[src/rtl/slv_rst_ctrl.sv]
// slv_rst_ctrl: fences, drains and resets a guarded AXI slave link on request.
// Ports: clk_i/rst_i (sync active-high), rst_req_i (level reset request),
//        aw_*/ar_* address gates (guard side _i/_o, slave side _o/_i),
//        b_*/r_* observed response handshakes, slv_rst_o slave reset,
//        busy_o (not IDLE), timeout_o/underflow_o sticky flags, clr_i clears them.
//        irq_o (only with SLV_RST_CTRL_IRQ_EN) pulses once after RELEASE.
module slv_rst_ctrl #(
    parameter int MaxOutstanding = 8,
    parameter int CntWidth       = 10,
    parameter int DrainTimeout   = 512,
    parameter int RstCycles      = 16
) (
    input  logic clk_i,
    input  logic rst_i,
    input  logic rst_req_i,
    input  logic aw_valid_i,
    output logic aw_ready_o,
    output logic aw_valid_o,
    input  logic aw_ready_i,
    input  logic ar_valid_i,
    output logic ar_ready_o,
    output logic ar_valid_o,
    input  logic ar_ready_i,
    input  logic b_valid_i,
    input  logic b_ready_i,
    input  logic r_valid_i,
    input  logic r_ready_i,
    input  logic r_last_i,
    output logic slv_rst_o,
    output logic busy_o,
    output logic timeout_o,
    output logic underflow_o,
    input  logic clr_i
`ifdef SLV_RST_CTRL_IRQ_EN
    ,
    output logic irq_o
`endif
);
    localparam int OW = $clog2(MaxOutstanding + 1);
    typedef enum logic [1:0] {IDLE, FENCE, RESET, RELEASE} state_e;
    state_e state_q, state_d;
    logic [OW-1:0] wr_cnt_q, wr_cnt_d, rd_cnt_q, rd_cnt_d;
    logic [CntWidth-1:0] timer_q, timer_d;
    logic aw_hold_q, aw_hold_d, ar_hold_q, ar_hold_d;
    logic pending_q, pending_d, timeout_q, timeout_d, underflow_q, underflow_d;
    logic in_rst, aw_pass, ar_pass, aw_hs, ar_hs, b_hs, r_done, to_set;
    assign in_rst = state_q == RESET;
    // A held channel stays transparent while fenced so an issued valid is never withdrawn.
    assign aw_pass = (state_q == IDLE) ? (wr_cnt_q < OW'(MaxOutstanding)) : (aw_hold_q & ~in_rst);
    assign ar_pass = (state_q == IDLE) ? (rd_cnt_q < OW'(MaxOutstanding)) : (ar_hold_q & ~in_rst);
    assign aw_valid_o = aw_valid_i & aw_pass;
    assign aw_ready_o = aw_ready_i & aw_pass;
    assign ar_valid_o = ar_valid_i & ar_pass;
    assign ar_ready_o = ar_ready_i & ar_pass;
    assign aw_hs = aw_valid_o & aw_ready_i;
    assign ar_hs = ar_valid_o & ar_ready_i;
    // Responses arriving while the slave is held in reset are ignored.
    assign b_hs = b_valid_i & b_ready_i & ~in_rst;
    assign r_done = r_valid_i & r_ready_i & r_last_i & ~in_rst;
    assign slv_rst_o = in_rst;
    assign busy_o = state_q != IDLE;
    assign timeout_o = timeout_q;
    assign underflow_o = underflow_q;
    always_comb begin
        wr_cnt_d = in_rst ? '0 : (aw_hs & ~b_hs) ? wr_cnt_q + 1'b1
                 : (b_hs & ~aw_hs & wr_cnt_q != '0) ? wr_cnt_q - 1'b1 : wr_cnt_q;
        rd_cnt_d = in_rst ? '0 : (ar_hs & ~r_done) ? rd_cnt_q + 1'b1
                 : (r_done & ~ar_hs & rd_cnt_q != '0) ? rd_cnt_q - 1'b1 : rd_cnt_q;
        aw_hold_d = ~in_rst & aw_valid_o & ~aw_ready_i;
        ar_hold_d = ~in_rst & ar_valid_o & ~ar_ready_i;
        underflow_d = (b_hs & ~aw_hs & wr_cnt_q == '0) | (r_done & ~ar_hs & rd_cnt_q == '0)
                    | (underflow_q & ~clr_i);
        state_d = state_q;
        timer_d = timer_q + 1'b1;
        pending_d = pending_q | rst_req_i;
        to_set = 1'b0;
        case (state_q)
            IDLE: begin
                pending_d = 1'b0;
                timer_d = '0;
                if (rst_req_i | pending_q) state_d = FENCE;
            end
            FENCE: begin
                if (wr_cnt_q == '0 && rd_cnt_q == '0 && !aw_hold_q && !ar_hold_q) begin
                    state_d = RESET;
                    timer_d = '0;
                end else if (timer_q == CntWidth'(DrainTimeout - 1)) begin
                    state_d = RESET;
                    timer_d = '0;
                    to_set = 1'b1;
                end
            end
            RESET: if (timer_q == CntWidth'(RstCycles - 1)) state_d = RELEASE;
            default: state_d = IDLE;
        endcase
        timeout_d = to_set | (timeout_q & ~clr_i);
    end
    always_ff @(posedge clk_i) begin
        if (rst_i) begin
            state_q <= IDLE;
            wr_cnt_q <= '0;
            rd_cnt_q <= '0;
            timer_q <= '0;
            aw_hold_q <= 1'b0;
            ar_hold_q <= 1'b0;
            pending_q <= 1'b0;
            timeout_q <= 1'b0;
            underflow_q <= 1'b0;
        end else begin
            state_q <= state_d;
            wr_cnt_q <= wr_cnt_d;
            rd_cnt_q <= rd_cnt_d;
            timer_q <= timer_d;
            aw_hold_q <= aw_hold_d;
            ar_hold_q <= ar_hold_d;
            pending_q <= pending_d;
            timeout_q <= timeout_d;
            underflow_q <= underflow_d;
        end
    end
`ifdef SLV_RST_CTRL_IRQ_EN
    logic irq_q;
    always_ff @(posedge clk_i) begin
        irq_q <= rst_i ? 1'b0 : state_q == RELEASE;
    end
    assign irq_o = irq_q;
`endif
endmodule

[config.mk]
export PLATFORM = ihp-sg13g2
export DESIGN_NAME = slv_rst_ctrl
export DESIGN_NICKNAME = d
export VERILOG_FILES = /design/src/rtl/slv_rst_ctrl.sv
export SDC_FILE = /design/constraint.sdc
export NUM_CORES = 1
export LEC_CHECK = 0
export ABC_CLOCK_PERIOD_IN_PS = 1450
export BUFFER_PORTS_ARGS = -buffer_cell sg13g2_buf_2
export CORE_ASPECT_RATIO = 0.8
export CORE_MARGIN = 20
export CORE_UTILIZATION = 40
export DETAILED_ROUTE_END_ITERATION = 7
export GPL_TIMING_DRIVEN = 0
export PLACE_DENSITY_LB_ADDON = 0.2
export SYNTH_ARGS = -nofsm -noshare
export SYNTH_HDL_FRONTEND = slang
export SYNTH_SLANG_ARGS = --single-unit
[constraint.sdc]
create_clock -name clk_i -period 1.45 [get_ports clk_i]
set_input_delay 0.0725 -clock clk_i [delete_from_list [all_inputs] [get_ports clk_i]]
set_output_delay 0.0725 -clock clk_i [all_outputs]
set_load 0.01 [all_outputs]
# Yosys cells after proc, flatten, opt, wreduce, memory -nomap -nowiden
# Index checks and enable logic that the tools add are counted.
dict set report totals {
  regBits 25
  latch_bits 0
  mem_bits_rw 0
  rom_bits 0
  in_bits 13
  output_inout_bits 8
  wordCells 95
  n_memories 0
}
dict set report classes {
  addsub 5
  n_mul 0
  div_mod_pow 0
  order_cmp 2
  eq_ne 7
  shift 0
  n_mux 17
  bitwise 39
  n_reduce_logical 16
}
# operator count
set op_table {}
lappend op_table {{1-bit AND} 27}
lappend op_table {{10-bit two-way mux} 2}
lappend op_table {{10-bit one-hot mux with 2 select lines} 1}
lappend op_table {{4-bit two-way mux} 4}
lappend op_table {{10-bit by 1-bit adder with 10-bit output, second input constant} 1}
lappend op_table {{10-bit by 4-bit equality test with 1-bit output, second input constant} 1}
lappend op_table {{10-bit by 9-bit equality test with 1-bit output, second input constant} 1}
lappend op_table {{4-bit by 1-bit adder with 4-bit output, second input constant} 2}
lappend op_table {{4-bit zero test} 2}
lappend op_table {{4-bit less-than comparator, second input constant} 2}
lappend op_table {{2-bit two-way mux} 4}
lappend op_table {{1-bit NOT} 8}
lappend op_table {{4-bit nonzero test} 2}
lappend op_table {{4-bit by 1-bit subtractor with 4-bit output, second input constant} 2}
lappend op_table {{2-bit one-hot mux with 3 select lines} 1}
lappend op_table {{2-bit nonzero test} 3}
lappend op_table {{1-bit two-way mux} 5}
lappend op_table {{2-bit by 1-bit inequality test with 1-bit output, second input constant} 2}
lappend op_table {{1-bit OR} 4}
lappend op_table {{2-bit OR reduction} 2}
lappend op_table {{1-bit logical AND} 3}
lappend op_table {{3-bit inequality test, second input constant} 1}
lappend op_table {{3-bit AND reduction} 1}
lappend op_table {{2-bit by 1-bit equality test with 1-bit output, second input constant} 1}
lappend op_table {{3 further kinds} 4}

# Logic depth before layout (Yosys ltp)
# Gate-level depths: netlist of run 1.
dict set report logic_depth {
  ltp_word 11
  ltp_mapped 7
  mapped_depth_nobuf 6
}

# Worst setup path after synthesis of run 1
# Ideal clock, no wire load.
dict set report synth_path {
  path_kind {register -> register}
  start {register state_q[0]}
  end {register rd_cnt_q[3]}
  setup_time_ns 0.136
  arrival_time_ns 1.029
  path_slack_ns 0.286
  stages_incl_launch_ff 7
  n_path_buf 1
  synth_period_minus_slack_ns 1.164
  path_cell_list {dfrbpq_1 > buf_8 > or3_1 > a221oi_1 > nand3_1 > nor2b_1 > nor4_2}
}
dict set report synth_between {
  elab_chain_cells 10
}
# item line
set synth_lines {}
lappend synth_lines {{from (decl)} 41} ;# state_e state_q, state_d;
lappend synth_lines {{from (signal assigned)} 110} ;# state_q <= state_d;
lappend synth_lines {{2-bit equality test} 47} ;# assign in_rst = state_q == RESET;
lappend synth_lines {{1-bit NOT} {50, 59}}
lappend synth_lines {{1-bit AND} 50} ;# assign ar_pass = (state_q == IDLE) ? (rd_cnt_q < OW'(MaxOutstanding)) : (ar_hold_q & ~in_rst);
lappend synth_lines {{1-bit two-way mux} 50}
lappend synth_lines {{1-bit AND} 53} ;# assign ar_valid_o = ar_valid_i & ar_pass;
lappend synth_lines {{1-bit AND} 56} ;# assign ar_hs = ar_valid_o & ar_ready_i;
lappend synth_lines {{1-bit NOT} 68} ;# : (r_done & ~ar_hs & rd_cnt_q != '0) ? rd_cnt_q - 1'b1 : rd_cnt_q;
lappend synth_lines {{1-bit AND (2 in a row)} 68}
lappend synth_lines {{2-bit nonzero test (no source line)} --}
lappend synth_lines {{to (signal assigned)} 112} ;# rd_cnt_q <= rd_cnt_d;
lappend synth_lines {{to (decl)} 42} ;# logic [OW-1:0] wr_cnt_q, wr_cnt_d, rd_cnt_q, rd_cnt_d;
# Several ways; a longest one is shown, not always the timed one.
# A chain may end at the register's enable or synchronous reset.

# Worst setup path in the final report of run 1
# Same ends and word-level chain as after synthesis.

==> out/metrics.yaml, run 1 <==
floorplan:
  dieArea_um2: 15000
  design.portCount: 21
  tap_cells: 0
  start_util_pct: 43.5
  core_area_um2: 6240
  vertical_die_dimension_um: 114
  fp-row-count: 18
  dieWidth_um: 132
final_layout:
  finish.net_count: 242
  fraction_of_layout_instances_using_a_drive_strength_above_1_pct: 13.9
  n_antenna_cell: 0
  final_cells: 230
  flow.area_growth_from_synthesis_pct: 18.4
sta:
  post_route_hold_slack_ps: 48.2
  maxClockFrequency_mhz: 754
  min_period_over_period_pct: 91.5
  period_needed_ps: 1330
  tightest_slew_ps: 364
  final_max_slew_viol_count: 0
  slew_headroom_pct: 85.5
  hold_viol: 0
  final.setup_skew_ps: 4.91
  grt_setup_unrepaired: "false"
  max_fanout_violation_count: 0
  timing.final.setup_violations: 0
critical_path:
  worst_path_max_delay_cell: "sg13g2_a221oi_1"
  critical_path.startpoint_type: "flop"
  cp_num_buf_inv: 2
  path_cells: "buf_8 -> buf_2 -> or3_1 -> a221oi_1 -> nand3_1 -> nor2b_1 -> nor4_2"
  required_ps: 1510
  crit_arrival_ps: 1390
  cp_max_fo: 8
  endpoint_kind: "flop"
  crit_type: "flop to flop"
  largest_stage_delay_on_the_critical_path_ps: 250
  cp_top_family: "simple AND/OR/NAND/NOR gates"
grt:
  antenna_found_initial: 0
  first_global_vias: 1436
  grt-ovfl-total: 0
  grt_first_pass_wirelength_mm: 8.25
  largest_net_degree_at_the_start_of_global_routing: 9
  grt.total_usage_pct: 4.93
cts:
  clock_path_buffers: 2
  clk_latency_ps: 200
  clock-sinks: 25
  cts-buffers-inserted: 5
  cts-root-buf: "sg13g2_buf_4"
  cts_max_level: 2
  clk_transition_reported_paths_ps: 50
  tritoncts: "done"
logic_synthesis:
  yosys_top_cell_by_area: "sg13g2_dfrbpq_1"
  number_of_instances_in_the_synthesized_netlist: 172
  synth.top_cell.area_share_pct: 45.1
  synth_area_per_cell_um2: 15.8
  yosys.cell_count.top_type: "sg13g2_dfrbpq_1"
  yosysSeqAreaShare_pct: 45.1
  mappedNetlistArea_um2: 2720
  synth-main-ff-cell: "sg13g2_dfrbpq_1"
  yosys_warnings: 1
  synth_commonest_cells: "25 x sg13g2_dfrbpq_1, 16 x sg13g2_nor2_1, 16 x sg13g2_nor3_1, 14 x sg13g2_nand2_1, 10 x sg13g2_and2_1"
  synth_cell_types: 31
  ys_top_cells_by_area: "sg13g2_dfrbpq_1 45%, sg13g2_nor3_1 5.3%, sg13g2_nor2_1 4.3%, sg13g2_nand2_1 3.7%, sg13g2_and2_1 3.3%"
  yosys_register_bits: 25
routing:
  wirelength_mm: 5.09
  antenna_left: 0
  wl_metal2_mm: 2.65
  wl_per_cell_um: 22.1
  firstDrtPassIters: 4
  vias: 1351
  metal4_length_um: 129
  drc: 0
  viasPerCell: 5.87
  drt_iter0_markers: 54
  wl_metal3_mm: 2.30
  topRoutingLayerUsed: "Metal4"
power:
  finalPower_mw: 1.77
  cellPowerDensity_nw_per_um2: 549
  reported_leakage_power_nw: 199
  vdd.ir_drop.worst_mv: 2.96
hold_path:
  hold_path.class: "input port to flop"
place:
  routabilityCongestion: 0.506
  placed_cells_incl_taps: 220
  dp_hpwl_mm: 4.00
  buffer_ports.inserted: 19
run:
  max_cap_violations: 0
outcome:
  status: "finished, final reports clean"
-- registers in the layout (all words and copies together) (netlist names) --
| name | cells |
|---|---|
| ar_hold_q | 1 |
| aw_hold_q | 1 |
| pending_q | 1 |
| rd_cnt_q | 4 |
| state_q | 2 |
| timeout_o | 1 |
| timer_q | 10 |
| underflow_o | 1 |
| wr_cnt_q | 4 |
-- logic make-up (layout without fill, tap and decap cells) --
family,count (synthesis),count (layout),synth area share (%)
and+or+nand+nor,94,94,32.3
xor gates and xnor gates,11,11,5.88
buffers and inverters,12,46,4.07
AOI/OAI and AO/OA,26,26,10.4
muxes,3,3,2.00
DFF,25,25,45.1
other,1,25,0.267
-- power breakdown --
group	internal (mW)	switching [mW]
logic	0.197	0.241
registers	1.01	0.0291
clock network	0.134	0.157
-- per-layer routing --
layer,vias to the layer above,track usage (%)
Metal5,-,0
Metal2,607,12.3
Metal1,714,-
Metal3,30,8.03
Metal4,0,0
-- timing repair --
action | CTS | global route
gates resized for setup | 1 | 1
hold buffers | 0 | 0
setup buffers | 2 | 0
pin swaps | 1 | 2
endpoints found under the setup margin | 4 | 3
-- per-stage QoR --
stage / setup TNS [ps] / cell area (um^2) / worst slack [ps] / utilization [%]
floorplan: 0 / 2890 / 286 / -
global placement: 0 / 3060 / 165 / 49.1
detailed placement: -19.0 / 3100 / -19.0 / 49.7
CTS: 0 / 3210 / 80.8 / 51.5
global route: 0 / 3220 / 20.9 / 51.5
finish: 0 / 3220 / 123 / 51.5
-- cells in the final DEF, fill, tap and decap left out, drive strengths merged --
| cell | synthesis | final |
|---|---|---|
| inv | 6 | 9 |
| mux2 | 3 | 3 |
| a21oi | 10 | 10 |
| nand4 | 3 | 3 |
| and3 | 3 | 3 |
| and2 | 10 | 10 |
| xnor2 | 5 | 5 |
| tiehi | 1 | 25 |
| nor4 | 5 | 5 |
| xor2 | 6 | 6 |
| or4 | 1 | 1 |
| or2 | 1 | 1 |
| nand2b | 7 | 7 |
| a21o | 4 | 4 |
| dfrbpq | 25 | 25 |
| or3 | 4 | 4 |
| nand2 | 14 | 14 |
| a22oi | 3 | 3 |
| buf | 6 | 37 |
| nor2b | 3 | 3 |
| o21ai | 5 | 5 |
| a221oi | 4 | 4 |
| and4 | 3 | 3 |
| nor3 | 16 | 16 |
| nor2 | 16 | 16 |
| nand3 | 8 | 8 |
-- area by class of cell --
| type | instances | area (um^2) |
|---|---|---|
| tie | 25 | 181 |
| inverter | 6 | 32.7 |
| sequential | 25 | 1220 |
| buffer | 6 | 78.0 |
| clock inverter | 3 | 16.3 |
| timing repair buffer | 26 | 225 |
| clock buffer | 5 | 72.6 |
| fill | 374 | 3020 |
| multi-input combinational | 134 | 1380 |
-- final timing paths --
check,endpoint,from,slack (ps),cells past startpoint
setup reg to reg,rd_cnt_q[3]$_SDFFE_PP0P_,state_q[0]$_SDFFE_PP0P_,120,7
hold / removal,aw_hold_q$_SDFF_PP0_,aw_ready_i,50,2
setup / recovery,rd_cnt_q[3]$_SDFFE_PP0P_,state_q[0]$_SDFFE_PP0P_,120,7
hold reg to reg,timeout_o$_SDFF_PP0_,timeout_o$_SDFF_PP0_,310,2
Power figures use the tool's default switching activity.
==> run 2, diff against run 1 <==
CORE_ASPECT_RATIO = not set   (was 0.8)
GPL_ROUTABILITY_DRIVEN = 0   (was not set)
==> run 2 against run 1 <==
Sequential share of layout area barely moved. Utilization down 2.2 points. Die area decreased by 0.27%. Global-route usage shrank 0.80 points. Clock skew is 1.6 ps higher. Clock power barely moved. Flip-flop and latch count stayed put. Largest power group unchanged.
==> out/metrics.yaml, run 2 (synthesis results as in run 1) <==
floorplan:
  design.portCount: 21  # unchanged
  fp-row-count: 21  # +3
  start_util_pct: 41.7  # -1.9 points
  tap_cells: 0  # unchanged
  dieArea_um2: 15000  # -0.27%
  core_area_um2: 6520  # +4.5%
  vertical_die_dimension_um: 122  # +7.7%
  dieWidth_um: 122  # -7.4%
critical_path:
  cp_max_fo: 8  # unchanged
  crit_type: "flop to flop"
  critical_path.startpoint_type: "flop"
  rr_worst_depth: 8  # +1
  crit_arrival_ps: 1420  # +30 ps
  crit-reg2reg-capture: "rd_cnt_q[3]$_SDFFE_PP0P_"
  endpoint_kind: "flop"
  required_ps: 1520  # about the same
  reg2reg_slack_ps: 100  # -30 ps
  reg2reg_from: "state_q[0]$_SDFFE_PP0P_"
final_layout:
  flow.area_growth_from_synthesis_pct: 18.4  # about the same
  n_antenna_cell: 0  # unchanged
  num-fill-cells: 402  # +7.5%
  post-route-cell-area_um2: 3220  # about the same
  largest_registers: "timer_q x10, rd_cnt_q x4, wr_cnt_q x4"
  number_of_flip_flops_in_the_largest_register: 10  # unchanged
  layout.area.seq_um2: 1220  # unchanged
  finish.net_count: 242  # unchanged
  fraction_of_layout_instances_using_a_drive_strength_above_1_pct: 14.3  # +0.43 points
  top_register_by_number_of_flip_flops: "timer_q"
  multiInputGateArea_um2: 1380  # unchanged
  layout.cells.most_common_list: "25 x sg13g2_dfrbpq_1, 25 x sg13g2_tiehi, 21 x sg13g2_buf_2, 16 x sg13g2_nor2_1, 16 x sg13g2_nor3_1"
sta:
  grt_setup_unrepaired: "false"
  tightest_slew_ps: 353  # -10.7 ps
  period_needed_ps: 1350  # +25.9 ps
  final_max_slew_viol_count: 0  # unchanged
  max_fanout_violation_count: 0  # unchanged
  hold_viol: 0  # unchanged
  min_period_over_period_pct: 93.3  # +1.8 points
  timing.final.setup_violations: 0  # unchanged
  maxClockFrequency_mhz: 739  # -1.9%
  final.setup_skew_ps: 6.50  # +1.59 ps
  post_route_setup_tns_ps: 0  # unchanged
  slew_headroom_pct: 85.9  # +0.43 points
power:
  vdd.ir_drop.worst_mv: 3.12  # +5.5%
  cellPowerDensity_nw_per_um2: 548  # -0.30%
  comb_power_share_pct: 24.5  # -0.3 points
  clkPwrFrac_pct: 16.7  # +0.2 points
  netSwitchingFraction_pct: 24.0  # -0.12 points
  seq_power_share_pct: 58.8  # about the same
  reported_leakage_power_nw: 215  # +8.0%
  p_sw_uw: 424  # -0.75%
  intPower_mw: 1.34  # about the same
grt:
  largest_net_degree_at_the_start_of_global_routing: 9  # unchanged
  grt-ovfl-total: 0  # unchanged
  grt.total_usage_pct: 4.12  # -0.80 points
  antenna_found_initial: 0  # unchanged
  grt_first_pass_wirelength_mm: 6.91  # -16%
  first_global_vias: 1221  # -15%
routing:
  wl_per_cell_um: 19.5  # -12%
  viasPerCell: 5.59  # -4.8%
  metal4_length_um: 109  # -16%
  wirelength_mm: 4.48  # -12%
  drt_iter0_markers: 44  # -19%
  wl_metal2_mm: 2.35  # -11%
  antenna_left: 0  # unchanged
  vias: 1286  # -4.8%
  firstDrtPassIters: 4  # unchanged
  drc: 0  # unchanged
  wl_metal3_mm: 2.02  # -12%
cts:
  cts-root-buf: "sg13g2_buf_4"
  cts-buffers-inserted: 5  # unchanged
  quantity_of_hold_fixing_buffers_added_after_cts: 0  # unchanged
  tritoncts: "done"
  clock-sinks: 25  # unchanged
  clk_transition_reported_paths_ps: 50  # about the same
  clock_path_buffers: 2  # unchanged
  clk_latency_ps: 200  # about the same
  cts_max_level: 2  # unchanged
place:
  dp_hpwl_mm: 3.52  # -12%
  buffer_ports.inserted: 19  # unchanged
  placed_area_um2: 3100  # unchanged
hold_path:
  holdPathStages: 2  # unchanged
  timing.hold.worst.start: "aw_ready_i"
  holdPathEnd: "aw_hold_q$_SDFF_PP0_"
  hold_path.class: "input port to flop"
outcome:
  status: "finished, final reports clean"
run:
  max_cap_violations: 0  # unchanged
run 2: area by class of cell:
cell class	instances	share of cell area [%]
multi-input combinational	134	43.0
timing repair buffer	26	6.99
inverter	6	1.07
buffer	6	2.43
clock inverter	3	0.508
tie	25	5.64
clock buffer	5	2.26
sequential	25	38.1
run 2: power groups by stage:
stage | Clock, mW | Sequential, mW | Combinational [mW]
final | 0.294 | 1.04 | 0.432
after global routing | 0.327 | 1.04 | 0.474
after CTS | 0.301 | 1.04 | 0.429
after detailed placement | 0 | 1.05 | 0.423
after global placement | 0 | 1.05 | 0.415
after floorplan | 0 | 1.04 | 0.300
run 2: worst max-delay path, stage by stage (launching register included):
cell             delay (ps)
sg13g2_dfrbpq_1         190
sg13g2_buf_8             70
sg13g2_buf_1            140
sg13g2_or3_1            200
sg13g2_a221oi_1         160
sg13g2_buf_2            130
sg13g2_nand3_1          100
sg13g2_nor2b_1          110
sg13g2_nor4_2           130
run 2: how the worst max path moves through the flow:
stage,from,end,slack [ps],cells past startpoint
finish,state_q[0]$_SDFFE_PP0P_,rd_cnt_q[3]$_SDFFE_PP0P_,100,8
global route,state_q[0]$_SDFFE_PP0P_,rd_cnt_q[3]$_SDFFE_PP0P_,10,8
CTS,state_q[0]$_SDFFE_PP0P_,rd_cnt_q[3]$_SDFFE_PP0P_,0.8,7
detailed placement,state_q[0]$_SDFFE_PP0P_,rd_cnt_q[3]$_SDFFE_PP0P_,2,7
global placement,state_q[0]$_SDFFE_PP0P_,rd_cnt_q[3]$_SDFFE_PP0P_,160,6
floorplan,state_q[0]$_SDFFE_PP0P_,rd_cnt_q[3]$_SDFFE_PP0P_,290,6
run 2: repair_timing:
item | CTS | global route
hold endpoints to repair | 0 | 0
setup buffers | 0 | 2
pin swaps | 1 | 1
setup endpoints to repair | 9 | 3
resized for setup | 1 | 1
run 2: metrics by stage:
step | cells | utilization, % | hold WS, ps | setup slack, ps | total power, mW
floorplan | 196 | - | 131 | 286 | 1.34
global placement | 215 | 47.0 | 270 | 161 | 1.46
detailed placement | 220 | 47.6 | 265 | 2.32 | 1.47
CTS | 228 | 49.1 | 55.4 | 0.767 | 1.77
global route | 230 | 49.4 | 60.5 | 12.2 | 1.84
finish | 230 | 49.4 | 64.2 | 97.4 | 1.76
run 2: metal layers:
metal   part of all wire (%)  vias up  GRT usage (%)
Metal2                    52      557           10.6
Metal1                     -      716              -
Metal5                     0        -              0
Metal4                   2.4        0              0
Metal3                    45       13           6.42
==> run 3, diff against run 2 <==
SETUP_SLACK_MARGIN = 0.1   (was not set)
==> run 3 against run 2 <==
Clock power about the same. Sequential share of layout area down 0.15 points. Global-route usage about the same. Routed wire length is 0.78% higher. Worst hold slack improved by 2.6 ps. Die area unchanged. Setup slack improved by 79 ps. Clock skew down 1.1 ps. Combinational power grew 1%. Total power increased by 0.32%. Cell count stayed put. Register-to-register slack improved by 80 ps. Largest power group unchanged. Highest routed layer unchanged.
==> out/metrics.yaml, run 3 (synthesis results as in run 1) <==
cts:
  cts_max_level: 2  # unchanged
  clock-sinks: 25  # unchanged
  quantity_of_hold_fixing_buffers_added_after_cts: 0  # unchanged
  cts-root-buf: "sg13g2_buf_4"
  tritoncts: "done"
  clk_latency_ps: 200  # about the same
  clk_transition_reported_paths_ps: 50  # about the same
  clock_path_buffers: 2  # unchanged
  cts-buffers-inserted: 5  # unchanged
grt:
  global_route.peak_usage_layer: "Metal2"
  largest_net_degree_at_the_start_of_global_routing: 9  # unchanged
  grtUsagemetal4_pct: 0  # unchanged
  grt_first_pass_wirelength_mm: 6.91  # unchanged
  first_global_vias: 1225  # +0.33%
  grt-ovfl-total: 0  # unchanged
  antenna_found_initial: 0  # unchanged
  global_routing_metal3_resource_utilization_pct: 6.44  # +0.023 points
  grt.total_usage_pct: 4.12  # -0.0067 points
  grt_util_metal2_pct: 10.6  # -0.062 points
place:
  placed_area_um2: 3100  # unchanged
  detailedPlace.worstSlack_ps: 2.32  # unchanged
  dp_hpwl_mm: 3.52  # unchanged
  buffer_ports.inserted: 19  # unchanged
final_layout:
  post-route-cell-area_um2: 3230  # +0.39%
  number_of_flip_flops_in_the_largest_register: 10  # unchanged
  finish.net_count: 242  # unchanged
  layout.area.seq_um2: 1220  # unchanged
  largest_registers: "timer_q x10, rd_cnt_q x4, wr_cnt_q x4"
  top_register_by_number_of_flip_flops: "timer_q"
  multiInputGateArea_um2: 1400  # +0.79%
  flow.area_growth_from_synthesis_pct: 18.9
  fraction_of_layout_instances_using_a_drive_strength_above_1_pct: 15.2  # +0.87 points
  n_antenna_cell: 0  # unchanged
  num-fill-cells: 401  # -0.25%
  layout.cells.most_common_list: "25 x sg13g2_dfrbpq_1, 25 x sg13g2_tiehi, 22 x sg13g2_buf_2, 16 x sg13g2_nor2_1, 16 x sg13g2_nor3_1"
power:
  p_sw_uw: 426  # +0.45%
  clkPwrFrac_pct: 16.6  # about the same
  seq_power_share_pct: 58.7  # about the same
  cellPowerDensity_nw_per_um2: 547  # about the same
  reported_leakage_power_nw: 214  # -0.26%
  intPower_mw: 1.34  # +0.28%
  netSwitchingFraction_pct: 24.1  # +0.030 points
  comb_power_share_pct: 24.7  # +0.2 points
  vdd.ir_drop.worst_mv: 3.14  # +0.43%
  finalPower_mw: 1.77  # +0.32%
routing:
  vias: 1294  # +0.62%
  drt_iter0_markers: 56  # +27%
  wl_per_cell_um: 19.6  # +0.78%
  firstDrtPassIters: 4  # unchanged
  wirelength_mm: 4.51  # +0.78%
  drc: 0  # unchanged
  antenna_left: 0  # unchanged
  viasPerCell: 5.63  # +0.62%
hold_path:
  hold_path.class: "input port to flop"
  timing.hold.worst.start: "aw_ready_i"
sta:
  final.setup_skew_ps: 5.39  # -1.11 ps
  period_needed_ps: 1270  # -78.8 ps
  max_fanout_violation_count: 0  # unchanged
  timing.final.setup_violations: 0  # unchanged
  tightest_slew_ps: 246  # -107 ps
  post_route_setup_tns_ps: 0  # unchanged
  final_max_slew_viol_count: 0  # unchanged
  hold_viol: 0  # unchanged
  final.setup.worst_slack_ps: 176  # +78.8 ps
  grt_setup_unrepaired: "false"
  maxClockFrequency_mhz: 785  # +6.2%
  min_period_over_period_pct: 87.8  # -5.4 points
  slew_headroom_pct: 90.2  # +4.3 points
critical_path:
  crit_top_cell: "sg13g2_o21ai_1"
  cp_top_family: "buffers and inverters"
  crit_type: "flop to flop"
  reg2reg_from: "state_q[0]$_SDFFE_PP0P_"
  required_ps: 1540  # +20 ps
  cp_num_buf_inv: 3  # unchanged
  worst_path_max_delay_cell: "sg13g2_dfrbpq_1"
  critical_path.startpoint_type: "flop"
  largest_stage_delay_on_the_critical_path_ps: 200  # about the same
  endpoint_kind: "flop"
  crit_arrival_ps: 1360  # -60 ps
  path_cells: "buf_8 -> buf_2 -> nand2b_2 -> inv_1 -> nor3_1 -> o21ai_1 -> o21ai_1 -> mux2_1"
  launching_element_of_the_worst_setup_path: "state_q[0]$_SDFFE_PP0P_"
  cp_max_fo: 8  # unchanged
outcome:
  status: "finished, final reports clean"
floorplan:
  fp-row-count: 21  # unchanged
  dieArea_um2: 15000  # unchanged
  core_area_um2: 6520  # unchanged
  dieWidth_um: 122  # unchanged
  start_util_pct: 41.7  # unchanged
  tap_cells: 0  # unchanged
  design.portCount: 21  # unchanged
  vertical_die_dimension_um: 122  # unchanged
run:
  max_cap_violations: 0  # unchanged
## run 3: cell types whose count changed in the layout (fill, tap and decap cells not counted)
| cell | delta |
|---|---|
| sg13g2_buf_1 | -1 |
| sg13g2_buf_2 | +1 |
| sg13g2_nor4_1 | -1 |
| sg13g2_nor4_2 | +1 |
## run 3: layout make-up
class,count,share of cell area [%]
multi-input combinational,134,43.2
tie,25,5.62
inverter,6,1.07
clock inverter,3,0.506
buffer,6,2.42
timing repair buffer,26,7.02
clock buffer,5,2.25
sequential,25,37.9
## run 3: worst register-to-register path, stage delays in order (launching register included)
cell and delay (ps):
sg13g2_dfrbpq_1 200, sg13g2_buf_8 70, sg13g2_buf_2 110, sg13g2_nand2b_2 140
sg13g2_inv_1 100, sg13g2_nor3_1 130, sg13g2_o21ai_1 110, sg13g2_o21ai_1 130
sg13g2_mux2_1 180
## run 3: through the flow
stage	hold WS, ps	utilization, %	instances
2_1_floorplan	131	-	196
3_3_place_gp	270	47.0	215
3_5_place_dp	265	47.6	220
4_1_cts	56.1	49.3	229
5_1_grt	60.5	49.6	230
6_report	66.8	49.6	230
## run 3: layer usage
metal,wire (um),part of all wire (%)
Metal2,2370,53
Metal3,2030,45
Metal4,112,2.5
Metal5,0,0
## run 3: final timing paths
kind	endpoint	slack (ps)	cells past startpoint
setup / recovery	wr_cnt_q[2]$_SDFFE_PP0P_	180	8
hold / removal	aw_hold_q$_SDFF_PP0_	70	2
setup reg to reg	wr_cnt_q[2]$_SDFFE_PP0P_	180	8
hold reg to reg	timeout_o$_SDFF_PP0_	310	2
## run 3: timing repair
item	4_1_cts	5_1_grt
resized for setup	2	2
setup buffers	1	1
pin swaps	1	3
endpoints found under the hold margin	0	0
endpoints found under the setup margin	16	14
## run 3: power by group through the flow
stage	Combinational, mW	Sequential [mW]	Clock, mW
after floorplan	0.300	1.04	0
after global placement	0.415	1.05	0
after detailed placement	0.423	1.05	0
after CTS	0.432	1.04	0.301
after global routing	0.478	1.04	0.327
final	0.437	1.04	0.293
